## src/rtl/adc_sequencer.sv

```systemverilog
// ADC conversion sequencer: trigger, wait for DVALID with timeout, capture, recover via ADC_RESET.
// Latency: ADC_TRIGGER one cycle after START; DATA_OUT/IRQ one cycle after DVALID; no input backpressure, START outside IDLE is dropped.
// Optional periodic auto-trigger is built in when ADC_SEQ_AUTO_TRIGGER_EN is defined.
module adc_sequencer #(
    parameter int WORD_SIZE      = 8,
    parameter int TIMEOUT_CYCLES = 255,
    parameter int RESET_CYCLES   = 4
) (
    input  logic                 CLK,
    input  logic                 RESET,
    input  logic                 START,
    input  logic                 ABORT,
    input  logic                 ACK,
    input  logic                 AUTO_EN,
    input  logic [15:0]          PERIOD,
    input  logic [WORD_SIZE-1:0] ADC_DATA,
    input  logic                 ADC_DVALID,
    input  logic                 ADC_BUSY,
    output logic                 ADC_TRIGGER,
    output logic                 ADC_RESET,
    output logic [WORD_SIZE-1:0] DATA_OUT,
    output logic                 DATA_VALID,
    output logic                 IRQ,
    output logic                 SEQ_BUSY,
    output logic                 TIMEOUT_ERR,
    output logic                 OVERRUN
);

    localparam int TW = (TIMEOUT_CYCLES > 0) ? $clog2(TIMEOUT_CYCLES + 1) : 1;
    localparam int RW = (RESET_CYCLES > 1) ? $clog2(RESET_CYCLES + 1) : 1;
    localparam logic [TW-1:0] TMO_LAST = TW'(TIMEOUT_CYCLES);
    localparam logic [RW-1:0] RST_LAST = RW'(RESET_CYCLES - 1);

    typedef enum logic [2:0] {
        S_IDLE,
        S_TRIG,
        S_WAIT,
        S_CAPTURE,
        S_RECOVER
    } state_t;

    state_t        state;
    logic [TW-1:0] tcnt;
    logic [RW-1:0] rcnt;
    logic          start_req;

`ifdef ADC_SEQ_AUTO_TRIGGER_EN
    logic [15:0] pcnt;
    logic        auto_req;
    logic        unused_in;

    // Free-running period counter; a request that lands outside IDLE is simply lost.
    assign auto_req  = AUTO_EN && (PERIOD != 16'd0) && (pcnt >= PERIOD - 16'd1);
    assign start_req = START | auto_req;
    assign unused_in = ADC_BUSY;

    always_ff @(posedge CLK) begin
        if (RESET || !AUTO_EN || PERIOD == 16'd0) begin
            pcnt <= 16'd0;
        end else if (auto_req) begin
            pcnt <= 16'd0;
        end else begin
            pcnt <= pcnt + 16'd1;
        end
    end
`else
    logic unused_in;

    assign start_req = START;
    assign unused_in = ^{ADC_BUSY, AUTO_EN, PERIOD};
`endif

    always_ff @(posedge CLK) begin
        if (RESET) begin
            state       <= S_IDLE;
            tcnt        <= '0;
            rcnt        <= '0;
            ADC_TRIGGER <= 1'b0;
            ADC_RESET   <= 1'b0;
            DATA_OUT    <= '0;
            DATA_VALID  <= 1'b0;
            IRQ         <= 1'b0;
            SEQ_BUSY    <= 1'b0;
            TIMEOUT_ERR <= 1'b0;
            OVERRUN     <= 1'b0;
        end else begin
            IRQ <= 1'b0;
            if (ACK) begin
                DATA_VALID <= 1'b0;
                OVERRUN    <= 1'b0;
            end
            case (state)
                S_IDLE: begin
                    if (start_req && !ABORT) begin
                        state       <= S_TRIG;
                        ADC_TRIGGER <= 1'b1;
                        SEQ_BUSY    <= 1'b1;
                        TIMEOUT_ERR <= 1'b0;
                    end
                end
                S_TRIG: begin
                    ADC_TRIGGER <= 1'b0;
                    tcnt        <= '0;
                    if (ABORT) begin
                        state     <= S_RECOVER;
                        ADC_RESET <= 1'b1;
                        rcnt      <= '0;
                    end else begin
                        state <= S_WAIT;
                    end
                end
                S_WAIT: begin
                    if (ABORT) begin
                        state     <= S_RECOVER;
                        ADC_RESET <= 1'b1;
                        rcnt      <= '0;
                    end else if (ADC_DVALID) begin
                        // A capture on the last timeout cycle still counts as a capture.
                        state      <= S_CAPTURE;
                        DATA_OUT   <= ADC_DATA;
                        DATA_VALID <= 1'b1;
                        IRQ        <= 1'b1;
                        if (DATA_VALID && !ACK) begin
                            OVERRUN <= 1'b1;
                        end
                    end else if (tcnt == TMO_LAST) begin
                        state       <= S_RECOVER;
                        ADC_RESET   <= 1'b1;
                        rcnt        <= '0;
                        TIMEOUT_ERR <= 1'b1;
                        IRQ         <= 1'b1;
                    end else begin
                        tcnt <= tcnt + 1'b1;
                    end
                end
                S_CAPTURE: begin
                    state    <= S_IDLE;
                    SEQ_BUSY <= 1'b0;
                end
                S_RECOVER: begin
                    if (rcnt == RST_LAST) begin
                        state     <= S_IDLE;
                        ADC_RESET <= 1'b0;
                        SEQ_BUSY  <= 1'b0;
                    end else begin
                        rcnt <= rcnt + 1'b1;
                    end
                end
                default: begin
                    state       <= S_IDLE;
                    ADC_TRIGGER <= 1'b0;
                    ADC_RESET   <= 1'b0;
                    SEQ_BUSY    <= 1'b0;
                end
            endcase
        end
    end

endmodule

```

## config.mk

```make
export PLATFORM = asap7
export DESIGN_NAME = adc_sequencer
export DESIGN_NICKNAME = d
export VERILOG_FILES = /design/src/rtl/adc_sequencer.sv
export SDC_FILE = /design/constraint.sdc
export NUM_CORES = 1
export LEC_CHECK = 0
export BUFFER_PORTS_ARGS = -buffer_cell BUFx2_ASAP7_75t_R
export CAP_MARGIN = 20
export CORE_UTILIZATION = 47
export CORNER = TC
export CTS_CLUSTER_DIAMETER = 10
export DETAILED_ROUTE_END_ITERATION = 6
export GPL_ROUTABILITY_DRIVEN = 0
export PLACE_DENSITY = 0.77
export RECOVER_POWER = 100
export SYNTH_ARGS = -nofsm -noshare
export SYNTH_HDL_FRONTEND = slang
export SYNTH_SLANG_ARGS = --single-unit
```

## constraint.sdc

```tcl
# times in ps, capacitances in fF
create_clock -name CLK -period 270 [get_ports CLK]
set_input_delay 54 -clock CLK [delete_from_list [all_inputs] [get_ports CLK]]
set_output_delay 54 -clock CLK [all_outputs]
set_load 1 [all_outputs]
```

# [Word-level counts from Yosys, hierarchy flattened]
# Cells that the tools add are included.
[classes] mux=40 eq_ne=17 n_addsub=2 n_bitwise=5 reduce_logical=20
[ops] cell="$mux 3" n=11
[ops] cell="$mux 8" n=3
[ops] cell="$mux 1" n=19
[ops] cell="$ne 2x2->1 const B" n=8
[ops] cell="$pmux 8 s2" n=1
[ops] cell="$reduce_and 5->1" n=3
[ops] cell="$pmux 3 s4" n=1
[ops] cell="$eq 3x2->1 const B" n=3
[ops] cell="$pmux 3 s3" n=1
[ops] cell="$reduce_and 3->1" n=3
[ops] cell="$add 8x1->8 const B" n=1
[ops] cell="$eq 8x8->1 const B" n=1
[ops] cell="$ne 3x3->1 const B" n=2
[ops] cell="$reduce_or 3->1" n=2
[ops] cell="$not 1->1" n=5
[ops] cell="$ne 4x4->1 const B" n=1
[ops] cell="$pmux 1 s2" n=2
[ops] cell="$pmux 1 s4" n=1
[ops] cell="$reduce_and 4->1" n=1
[ops] cell="$reduce_bool 2->1" n=2
[ops] cell="$reduce_or 2->1" n=2
[ops] cell="$add 3x1->3 const B" n=1
[ops] cell="$eq 3x1->1 const B" n=1
[ops] cell="$eq 3x3->1 const B" n=1
[ops] cell="6 further kinds" n=8
[totals] reg_bits=29 elab_cells=95

# [Depth between registers and ports, before layout]
# Gate-level depths: netlist (run 1).
[depth] depth_word=6 ltp_mapped=6 mapped_depth_nobuf=5

# [Worst setup path after synthesis (run 1)]
# No wires, ideal clock.
[synth_path] path_type="register -> register" from="register tcnt[2]" to="register tcnt[2]" t_arrival_ps=253.8 path_slack_ps=9.5 period_less_slack_ps=260.5 path_stages_with_launch=6 required_time_ps=263.3 cell_sequence="DFFHQNx1 OR5x1 OR2x2 AO21x2 AO21x1 AO33x2"
[synth_via] elab_chain_len=5
[synth_rtl] item="start, declared" line_no="43" source="logic [TW-1:0] tcnt;"
[synth_rtl] item="start signal, assigned" line_no="133" source="tcnt <= tcnt + 1'b1;"
[synth_rtl] item="$add 8x1->8" line_no="133"
[synth_rtl] item="$mux 8" line_no="126" source="end else if (tcnt == TMO_LAST) begin"
[synth_rtl] item="$mux 8" line_no="117" source="end else if (ADC_DVALID) begin"
[synth_rtl] item="$mux 8" line_no="113" source="if (ABORT) begin"
[synth_rtl] item="$pmux 8 s2" line_no="92" source="case (state)"
# Parallel ways exist; a longest one is shown, timed or not. The select of a mux whose other input is x is not followed.
# A chain may end at the register's enable or synchronous reset.

# [Final worst setup path (run 1)]
[layout_path] from="register tcnt[1]" to="register tcnt[2]"
# Same word-level chain as after synthesis.

==> flow_summary_export.csv, run 1 <==
group,metric,value,unit
synthesis,yosysSeqAreaShare,40.0,%
pwr,p_leak,24.9,nW
setup_path,arrival,311,ps
cells_and_area,layout_common_cells,"36 x BUFx2, 31 x INVx1, 29 x DFFHQNx1",
timing,finalSetupTns,0,ps
floorplanning,die_h,8.71,µm
global_route,grt_overflow_total,0,
synthesis,async_flop_share,0,%
timing,hold_viol,0,
setup_path,cp-end-kind,"register",
global_route,grt_pass1_wl,659,µm
placed_design,io_buffers,28,
cells_and_area,finalInstanceArea,25.6,µm²
timing,clock_skew,3.51,ps
worst_hold_path,hold_path_class,"input port to register",
run_status,status,"complete, no violations",
global_route,grt_max_degree,19,
synthesis,yosys.cell_types.count,24,
clocking,cts-buffers-inserted,5,
flow_run,cap_violations,0,
detailed_routing,wl_per_cell,1.49,µm
floorplanning,initial_utilization,49.1,%
synthesis,syn_inst,173,
detailed_routing,m3WireLength,188,µm
placed_design,place_area,25.0,µm²
detailed_routing,wl_m2,151,µm
timing,fmax,3800,MHz
setup_path,worstPathMaxFanout,7,
pwr,peakVddDrop,1.89,mV
detailed_routing,viasPerCell,6.20,
clocking,holdBufCountCts,0,
timing,fin_crit_sh,97.3,%
floorplanning,die_w,8.71,µm
floorplanning,rows,24,
setup_path,cp.required,318,ps
synthesis,ys_ff_latch,29,
setup_path,cp_slowest_cell,"DFFHQNx1",
pwr,finalPower,0.000235,W
placed_design,dp_hpwl,301,µm
clocking,cts_tree,"done",
cells_and_area,drive_gt1_share,38.0,%
detailed_routing,dr_wl_m4,34,µm
synthesis,synth_warnings,1,
timing,post-route-min-period,263,ps
global_route,grt_pass1_vias,1513,
cells_and_area,final_common_cell,"BUFx2",
detailed_routing,wl,389,µm
cells_and_area,area_growth_syn_to_layout,20.9,%
detailed_routing,drc_errors,0,
synthesis,synth_nets,205,
cells_and_area,antenna_cells,0,
detailed_routing,dr.pass1.iters,2,
detailed_routing,first_iter_violations,9,
setup_path,start_kind,"register",
detailed_routing,ant_nets,0,
synthesis,synth_ff_type,"DFFHQNx1",
clocking,ctsResizeCount,0,
clocking,clk_path_buf_depth,2,
clocking,cts_sinks,29,
detailed_routing,num_vias,1618,
floorplanning,die-area,75.8,µm²
timing,rsz0062_at_grt,"no",
synthesis,syn_area,21.1,µm²
setup_path,slowest_delay,70,ps
clocking,post-cts-setup-buffers,0,
synthesis,syn_avg_cell_area,0.122,µm²
global_route,track_usage,6.77,%
timing,relSlewSlack,67.7,%
timing,setup_viol,0,
clocking,root_buffer,"BUFx2",
timing,maxSlewViolCount,0,
timing,worst_slew_pin_slew,103,ps
clocking,clkTransAtPathRegs,26,ps
timing,final.setup.worst_slack,7.17,ps
floorplanning,pin_count,47,
detailed_routing,highest_layer,"M5",
cells_and_area,final_nets,245,
cells_and_area,final_util,59.4,%
placed_design,preCtsSetupSlack,10.8,ps
pwr,power.density,9180,nW/µm²
clocking,clk_latency,49,ps
clocking,h-tree-depth,2,
setup_path,crit_chain,"OR5x1 -> OR2x2 -> AO21x2 -> AO21x1 -> AO33x2",
setup_path,criticalPathCategory,"register to register",
floorplanning,core,43.0,µm²
==> sequential cells by signal, indices dropped and copies added, names as in the netlist <==
signal	cells
ADC_RESET	1
rcnt	3
state	3
TIMEOUT_ERR	1
IRQ	1
tcnt	8
SEQ_BUSY	1
OVERRUN	1
ADC_TRIGGER	1
DATA_OUT	8
DATA_VALID	1
==> metal layers <==
| layer | track usage [%] | vias up |
|---|---|---|
| M7 | 0 | - |
| M6 | 0 | 0 |
| M5 | 2.66 | 0 |
| M4 | 2.65 | 16 |
| M3 | 13.8 | 92 |
| M2 | 13.8 | 840 |
| M1 | - | 670 |
==> critical path: cells and delay by family (launching register included) <==
family	cells	cell delay [ps]
compound gates	3	102
simple gates	2	89
flops	1	70
==> through the flow <==
| step | hold slack (ps) | instances |
|---|---|---|
| 3_3_place_gp | 58.6 | 254 |
| 5_1_grt | 27.8 | 261 |
| 4_1_cts | 29.6 | 261 |
| 2_1_floorplan | 56.1 | 173 |
| 3_5_place_dp | 58.9 | 254 |
| 6_report | 30.5 | 261 |
==> final cells by class <==
class	instances	area (µm²)
multi-input cells	107	10.8
repair buffers	39	2.97
well taps	48	1.40
inverters	31	1.36
clock buffers	7	0.554
fillers	235	17.5
flip-flops and latches	29	8.46
==> cells in the mapped netlist (all sizes together) (2+ instances only) <==
cell type   n  area [µm²]
OR2         7       0.612
NAND2      11       0.962
INV        31        1.36
AO21       18        1.59
OR3        12        1.05
BUF         6       0.510
AOI21       6       0.700
AND2        2       0.175
AOI211      3       0.525
OA211      13        1.52
AND5        2       0.233
AND3        6       0.525
OA21        9       0.919
OAI21       4       0.467
NOR2        8       0.700
DFFHQN     29        8.46
==> report_power, final <==
group	internal (W)	switching, W	total [W]	leakage (nW)
clock network	0.0000291	0.0000413	0.0000704	0.546
logic	0.0000149	0.0000173	0.0000322	18.0
registers	0.000130	0.00000181	0.000132	6.36
==> cells by family after synthesis <==
group                  synth area share (%)
buffers and inverters                  8.83
and+or+nand+nor                        21.7
DFF                                    40.0
AOI/OAI and AO/OA                      29.5
==> final timing paths <==
kind / from / endpoint / slack (ps) / cells past startpoint
worst max register to register: tcnt[1] / tcnt[2] / 7 / 5
worst max-delay path: tcnt[1] / tcnt[2] / 7 / 5
worst min register to register: tcnt[7] / tcnt[7] / 58 / 1
worst min-delay path: ACK / DATA_VALID / 30 / 3
(Power assumes the default switching activity.)
==> run 2: changes to the inputs <==
- ABC_AREA: unset -> 1
- CORE_UTILIZATION: 47 -> 49
- PLACE_DENSITY: 0.77 -> 0.78
==> run 2 against run 1 <==
Global-route usage decreased by 0.68 points. Fmax increased by 2.0%. Worst setup slack improved by 5.3 ps. Count of clock-buffer cells in the layout increased by 1. Sequential cell count unchanged. Final area increased by 15%. Via count increased by 4.7%. Highest routed layer unchanged.
==> flow_summary_export.csv, run 2 <==
group,metric,value,unit
clocking,clk_latency,51,ps
floorplanning,pin_count,47,
setup_path,crit_chain,"NOR2x2 -> NAND2x1 -> NOR2x1 -> INVx2 -> AOI21x1 -> BUFx3 -> INVx5 -> AOI21x1 -> NOR2x2",
synthesis,yosys.area.top_type,"DFFHQNx1",
floorplanning,initial_utilization,50.3,%
timing,maxSlewViolCount,0,
clocking,cts_sinks,29,
cells_and_area,finalInstanceArea,29.5,µm²
setup_path,arrival,295,ps
synthesis,syn_area,25.2,µm²
synthesis,netlist_top_cells_area,"DFFHQNx1 34%, NAND2x1 9.7%, OA21x2 9.7%",
setup_path,crit_start,"tcnt[1]",
cells_and_area,drive_gt1_share,36.0,%
cells_and_area,top_regs,"DATA_OUT: 8 flops, tcnt: 8 flops",
pwr,power.density,15700,nW/µm²
floorplanning,die_w,9.17,µm
floorplanning,core,50.0,µm²
synthesis,ys_ff_latch,29,
setup_path,cp.required,308,ps
cells_and_area,antenna_cells,0,
placed_design,dp_hpwl,310,µm
pwr,p_sw,0.000186,W
clocking,clkTransAtPathRegs,31,ps
timing,clock_skew,5.55,ps
pwr,pwr-share-comb,45.2,%
clocking,cts_tree,"done",
worst_hold_path,hp-start,"ACK",
pwr,finalPower,0.000464,W
synthesis,synth_nets,239,
timing,finalSetupTns,0,ps
cells_and_area,final_util,58.9,%
detailed_routing,dr.pass1.iters,2,
detailed_routing,wl,396,µm
timing,fmax,3880,MHz
synthesis,synth_warnings,1,
floorplanning,die_h,9.17,µm
clocking,clk_path_buf_depth,2,
timing,relSlewSlack,81.9,%
global_route,track_usage,6.09,%
synthesis,async_flop_share,0,%
synthesis,yosys.cell_types.count,29,
placed_design,preCtsSetupSlack,3.21,ps
placed_design,place_area,28.7,µm²
worst_hold_path,hold_path_class,"input port to register",
clocking,root_buffer,"BUFx2",
detailed_routing,num_vias,1694,
detailed_routing,wl_per_cell,1.32,µm
synthesis,synth_top_area_share,33.6,%
detailed_routing,ant_nets,0,
cells_and_area,area_growth_syn_to_layout,17.1,%
floorplanning,rows,26,
synthesis,syn_inst,207,
cells_and_area,final_nets,278,
timing,hold_viol,0,
setup_path,worstPathMaxFanout,8,
detailed_routing,viasPerCell,5.67,
cells_and_area,layout_common_cells,"36 x BUFx2, 33 x INVx1, 29 x DFFHQNx1",
clocking,post-cts-setup-buffers,0,
clocking,h-tree-depth,2,
timing,post-route-min-period,258,ps
clocking,cts-buffers-inserted,5,
flow_run,cap_violations,0,
setup_path,cp-end-kind,"register",
setup_path,start_kind,"register",
pwr,swShare,40.1,%
global_route,grt_max_degree,16,
timing,final.setup.worst_slack,12.4,ps
detailed_routing,drc_errors,0,
setup_path,criticalPathCategory,"register to register",
placed_design,io_buffers,28,
synthesis,synthTopCellsByCount,"34 x INVx1, 29 x DFFHQNx1, 28 x NAND2x1",
setup_path,r2r_slack,12,ps
pwr,p_int,0.000278,W
timing,fin_crit_sh,95.4,%
cells_and_area,final_common_cell,"BUFx2",
pwr,p_leak,27.2,nW
global_route,grt_pass1_vias,1582,
pwr,seq_power_share,35.0,%
global_route,grt_overflow_total,0,
setup_path,slowest_delay,67,ps
floorplanning,die-area,84.0,µm²
synthesis,syn_avg_cell_area,0.122,µm²
run_status,status,"complete, no violations",
global_route,grt_pass1_wl,675,µm
pwr,peakVddDrop,3.15,mV
synthesis,synth_ff_type,"DFFHQNx1",
setup_path,cp_slowest_cell,"DFFHQNx1",
setup_path,reg2reg_from,"tcnt[1]",
synthesis,synth.most_common_cell,"INVx1",
synthesis,yosysSeqAreaShare,33.6,%
timing,setup_viol,0,
timing,worst_slew_pin_slew,57.9,ps
timing,rsz0062_at_grt,"no",
detailed_routing,first_iter_violations,20,
pwr,pwr-share-clk,19.9,%
==> run 2: worst paths after layout <==
path	end	cells after the start
max	tcnt[6]	9
min	OVERRUN	3
max reg2reg	tcnt[6]	9
min reg2reg	TIMEOUT_ERR	1
==> run 2: kinds of logic (layout without fill, tap and decap cells) <==
group                  count (synthesis)  after routing  share of synthesized area (%)
buffers and inverters                 44             84                           11.2
AND/OR/NAND/NOR                       72             72                           27.9
XOR/XNOR                               4              4                           2.55
AO/OA/AOI/OAI                         58             58                           24.8
flip-flops                            29             29                           33.6
==> run 2: repair_timing <==
| action | in CTS | in global routing |
|---|---|---|
| setup endpoints to repair | 0 | 11 |
| hold buffers | 0 | 0 |
| gates resized for setup | 0 | 1 |
==> run 2: worst max-delay path: cells and delay by family, from the launching register on <==
family / cells / cell delay (ps)
AO/OA/AOI/OAI: 2 / 26
buffers and inverters: 3 / 66
flip-flops: 1 / 67
AND/OR/NAND/NOR: 4 / 84
==> run 2: area by class of cell <==
class / instances / area, µm²
multi-input cells: 134 / 13.9
inverters: 36 / 1.75
flip-flops and latches: 29 / 8.46
repair buffers: 40 / 3.05
well taps: 52 / 1.52
clock buffers: 8 / 0.802
fillers: 283 / 20.6
==> run 2: routing by layer <==
| layer | track usage (%) | part of all wire [%] | up-vias | wire length [µm] |
|---|---|---|---|---|
| M1 | - | - | 730 | - |
| M2 | 14.0 | 43 | 880 | 171 |
| M3 | 11.2 | 44 | 68 | 176 |
| M4 | 1.82 | 7.8 | 16 | 31 |
| M5 | 2.70 | 4.0 | 0 | 16 |
| M6 | 0 | 0 | 0 | 0 |
| M7 | 0 | 0 | - | 0 |
==> run 2: power by group through the flow <==
stage               Sequential, W  Combinational (W)   Clock, W
floorplan                0.000166           0.000194          0
global placement         0.000168           0.000210          0
detailed placement       0.000168           0.000211          0
CTS                      0.000162           0.000212  0.0000933
global route             0.000163           0.000220  0.0000962
finish                   0.000162           0.000210  0.0000922
==> run 2: metrics by stage <==
step                hold WS [ps]  cells
detailed placement          53.1    291
global route                22.0    299
CTS                         22.2    299
finish                      22.5    299
global placement            52.8    291
floorplan                   51.4    207
==> run 3: changes to the inputs <==
- GPL_TIMING_DRIVEN: unset -> 0
==> run 3 against run 2 <==
First-iteration DRC count is 80% lower. Cell count stayed put. Sequential share of layout area is 0.32 points lower. Wire length is 1.0% higher. Highest routed layer unchanged.
==> flow_summary_export.csv, run 3 (synthesis results as in run 2) <==
group,metric,value,unit
floorplanning,rows,26,
cells_and_area,final_nets,278,
flow_run,cap_violations,0,
timing,maxSlewViolCount,0,
detailed_routing,num_vias,1687,
setup_path,path_delay_family,"buffers and inverters",
detailed_routing,wl,400,µm
placed_design,place_area,28.7,µm²
setup_path,cp.depth,10,
timing,rsz0062_at_grt,"no",
global_route,grt_pass1_wl,701,µm
pwr,p_leak,28.1,nW
detailed_routing,drc_errors,0,
setup_path,crit_chain,"BUFx2 -> INVx8 -> NOR2x2 -> NAND2x2 -> NOR2x2 -> AOI21x1 -> BUFx6f -> INVx5 -> AOI21x1 -> NOR2x2",
setup_path,cpMostUsedCell,"NOR2x2",
timing,hold_viol,0,
setup_path,criticalPathCategory,"register to register",
run_status,status,"complete, no violations",
cells_and_area,finalInstanceArea,29.8,µm²
cells_and_area,multi_input_area,14.0,µm²
clocking,clkTransAtPathRegs,30,ps
worst_hold_path,whs_path_depth,3,
cells_and_area,nFillCells,295,
cells_and_area,drive_gt1_share,37.2,%
placed_design,dp_hpwl,301,µm
cells_and_area,seqCellArea,8.47,µm²
timing,fin_crit_sh,95.3,%
global_route,track_usage,6.34,%
setup_path,reg2reg_depth,10,
floorplanning,die-area,84.0,µm²
global_route,grt_max_degree,11,
clocking,root_buffer,"BUFx2",
clocking,cts_tree,"done",
timing,final.setup.worst_slack,12.7,ps
detailed_routing,dr.pass1.iters,2,
timing,fmax,3890,MHz
detailed_routing,viasPerCell,5.64,
clocking,holdBufCountCts,0,
timing,worst_slew_pin_slew,84.8,ps
setup_path,cp-end-kind,"register",
timing,whs,23.3,ps
placed_design,preCtsSetupSlack,-27.5,ps
placed_design,io_buffers,28,
setup_path,cp.required,317,ps
setup_path,arrival,304,ps
cells_and_area,layout_common_cells,"38 x BUFx2, 32 x INVx1, 28 x DFFHQNx1",
worst_hold_path,hold_path_class,"input port to register",
clocking,h-tree-depth,2,
pwr,power.density,15900,nW/µm²
cells_and_area,antenna_cells,0,
cells_and_area,final_common_cell,"BUFx2",
timing,post-route-min-period,257,ps
setup_path,cp_slowest_cell,"DFFHQNx1",
clocking,clk_path_buf_depth,2,
pwr,peakVddDrop,3.74,mV
timing,relSlewSlack,73.5,%
clocking,cts_sinks,29,
clocking,cts-buffers-inserted,5,
floorplanning,initial_utilization,50.3,%
clocking,clk_latency,50,ps
detailed_routing,wl_per_cell,1.34,µm
floorplanning,core,50.0,µm²
floorplanning,die_h,9.17,µm
global_route,grt_pass1_vias,1602,
timing,setup_viol,0,
floorplanning,pin_count,47,
floorplanning,die_w,9.17,µm
setup_path,slowest_delay,52,ps
cells_and_area,top_regs,"DATA_OUT: 8 flops, tcnt: 8 flops",
setup_path,start_kind,"register",
setup_path,crit_buf_inv,4,
setup_path,worstPathMaxFanout,8,
detailed_routing,first_iter_violations,4,
cells_and_area,area_growth_syn_to_layout,18.6,%
detailed_routing,ant_nets,0,
timing,clock_skew,3.94,ps
global_route,grt_overflow_total,0,
==> run 3: final cells by class <==
cell class,instances,area share (%)
clock buffer,8,2.69
tap,52,5.08
buffer,8,2.98
multi-input combinational,134,46.8
inverter,36,5.91
timing repair buffer,32,8.21
sequential,29,28.4
==> run 3: per-stage QoR <==
stage | total power, W | setup TNS, ps | std cells | utilization, %
5_1_grt | 0.000489 | 0 | 299 | 59.6
3_5_place_dp | 0.000386 | -239 | 287 | 57.4
2_1_floorplan | 0.000360 | 0 | 207 | -
6_report | 0.000474 | 0 | 299 | 59.6
4_1_cts | 0.000482 | 0 | 296 | 59.4
3_3_place_gp | 0.000386 | -203 | 287 | 57.4
==> run 3: what timing repair did <==
item	4_1_cts	5_1_grt
endpoints found under the setup margin	13	10
gates resized for setup	3	1
pin swaps	1	2
setup buffers	1	3
==> run 3: layer usage <==
metal | global-route usage (%) | routed length, µm | vias up
M1 | - | - | 730
M2 | 14.6 | 180 | 886
M3 | 11.5 | 176 | 56
M4 | 2.16 | 26 | 15
M5 | 2.75 | 16 | 0
M6 | 0 | 0 | 0
M7 | 0 | 0 | -
==> run 3: worst register-to-register path: stages (launching register included) <==
cell	delay (ps)
DFFHQNx1	52
BUFx2	37
INVx8	17
NOR2x2	16
NAND2x2	24
NOR2x2	20
AOI21x1	17
BUFx6f	26
INVx5	15
AOI21x1	19
NOR2x2	13
==> run 3: path summary, 6_finish.rpt <==
kind	startpoint	endpoint	slack [ps]
max reg2reg	state[2]	tcnt[6]	13
min reg2reg	TIMEOUT_ERR	TIMEOUT_ERR	52
min	ACK	OVERRUN	23
max	state[2]	tcnt[6]	13
==> run 3: power breakdown <==
group          internal, W  leakage [nW]  switching (W)   total, W
Sequential        0.000151          6.43     0.00000762   0.000159
Clock            0.0000477         0.921      0.0000457  0.0000933
Combinational    0.0000860          20.8       0.000136   0.000222
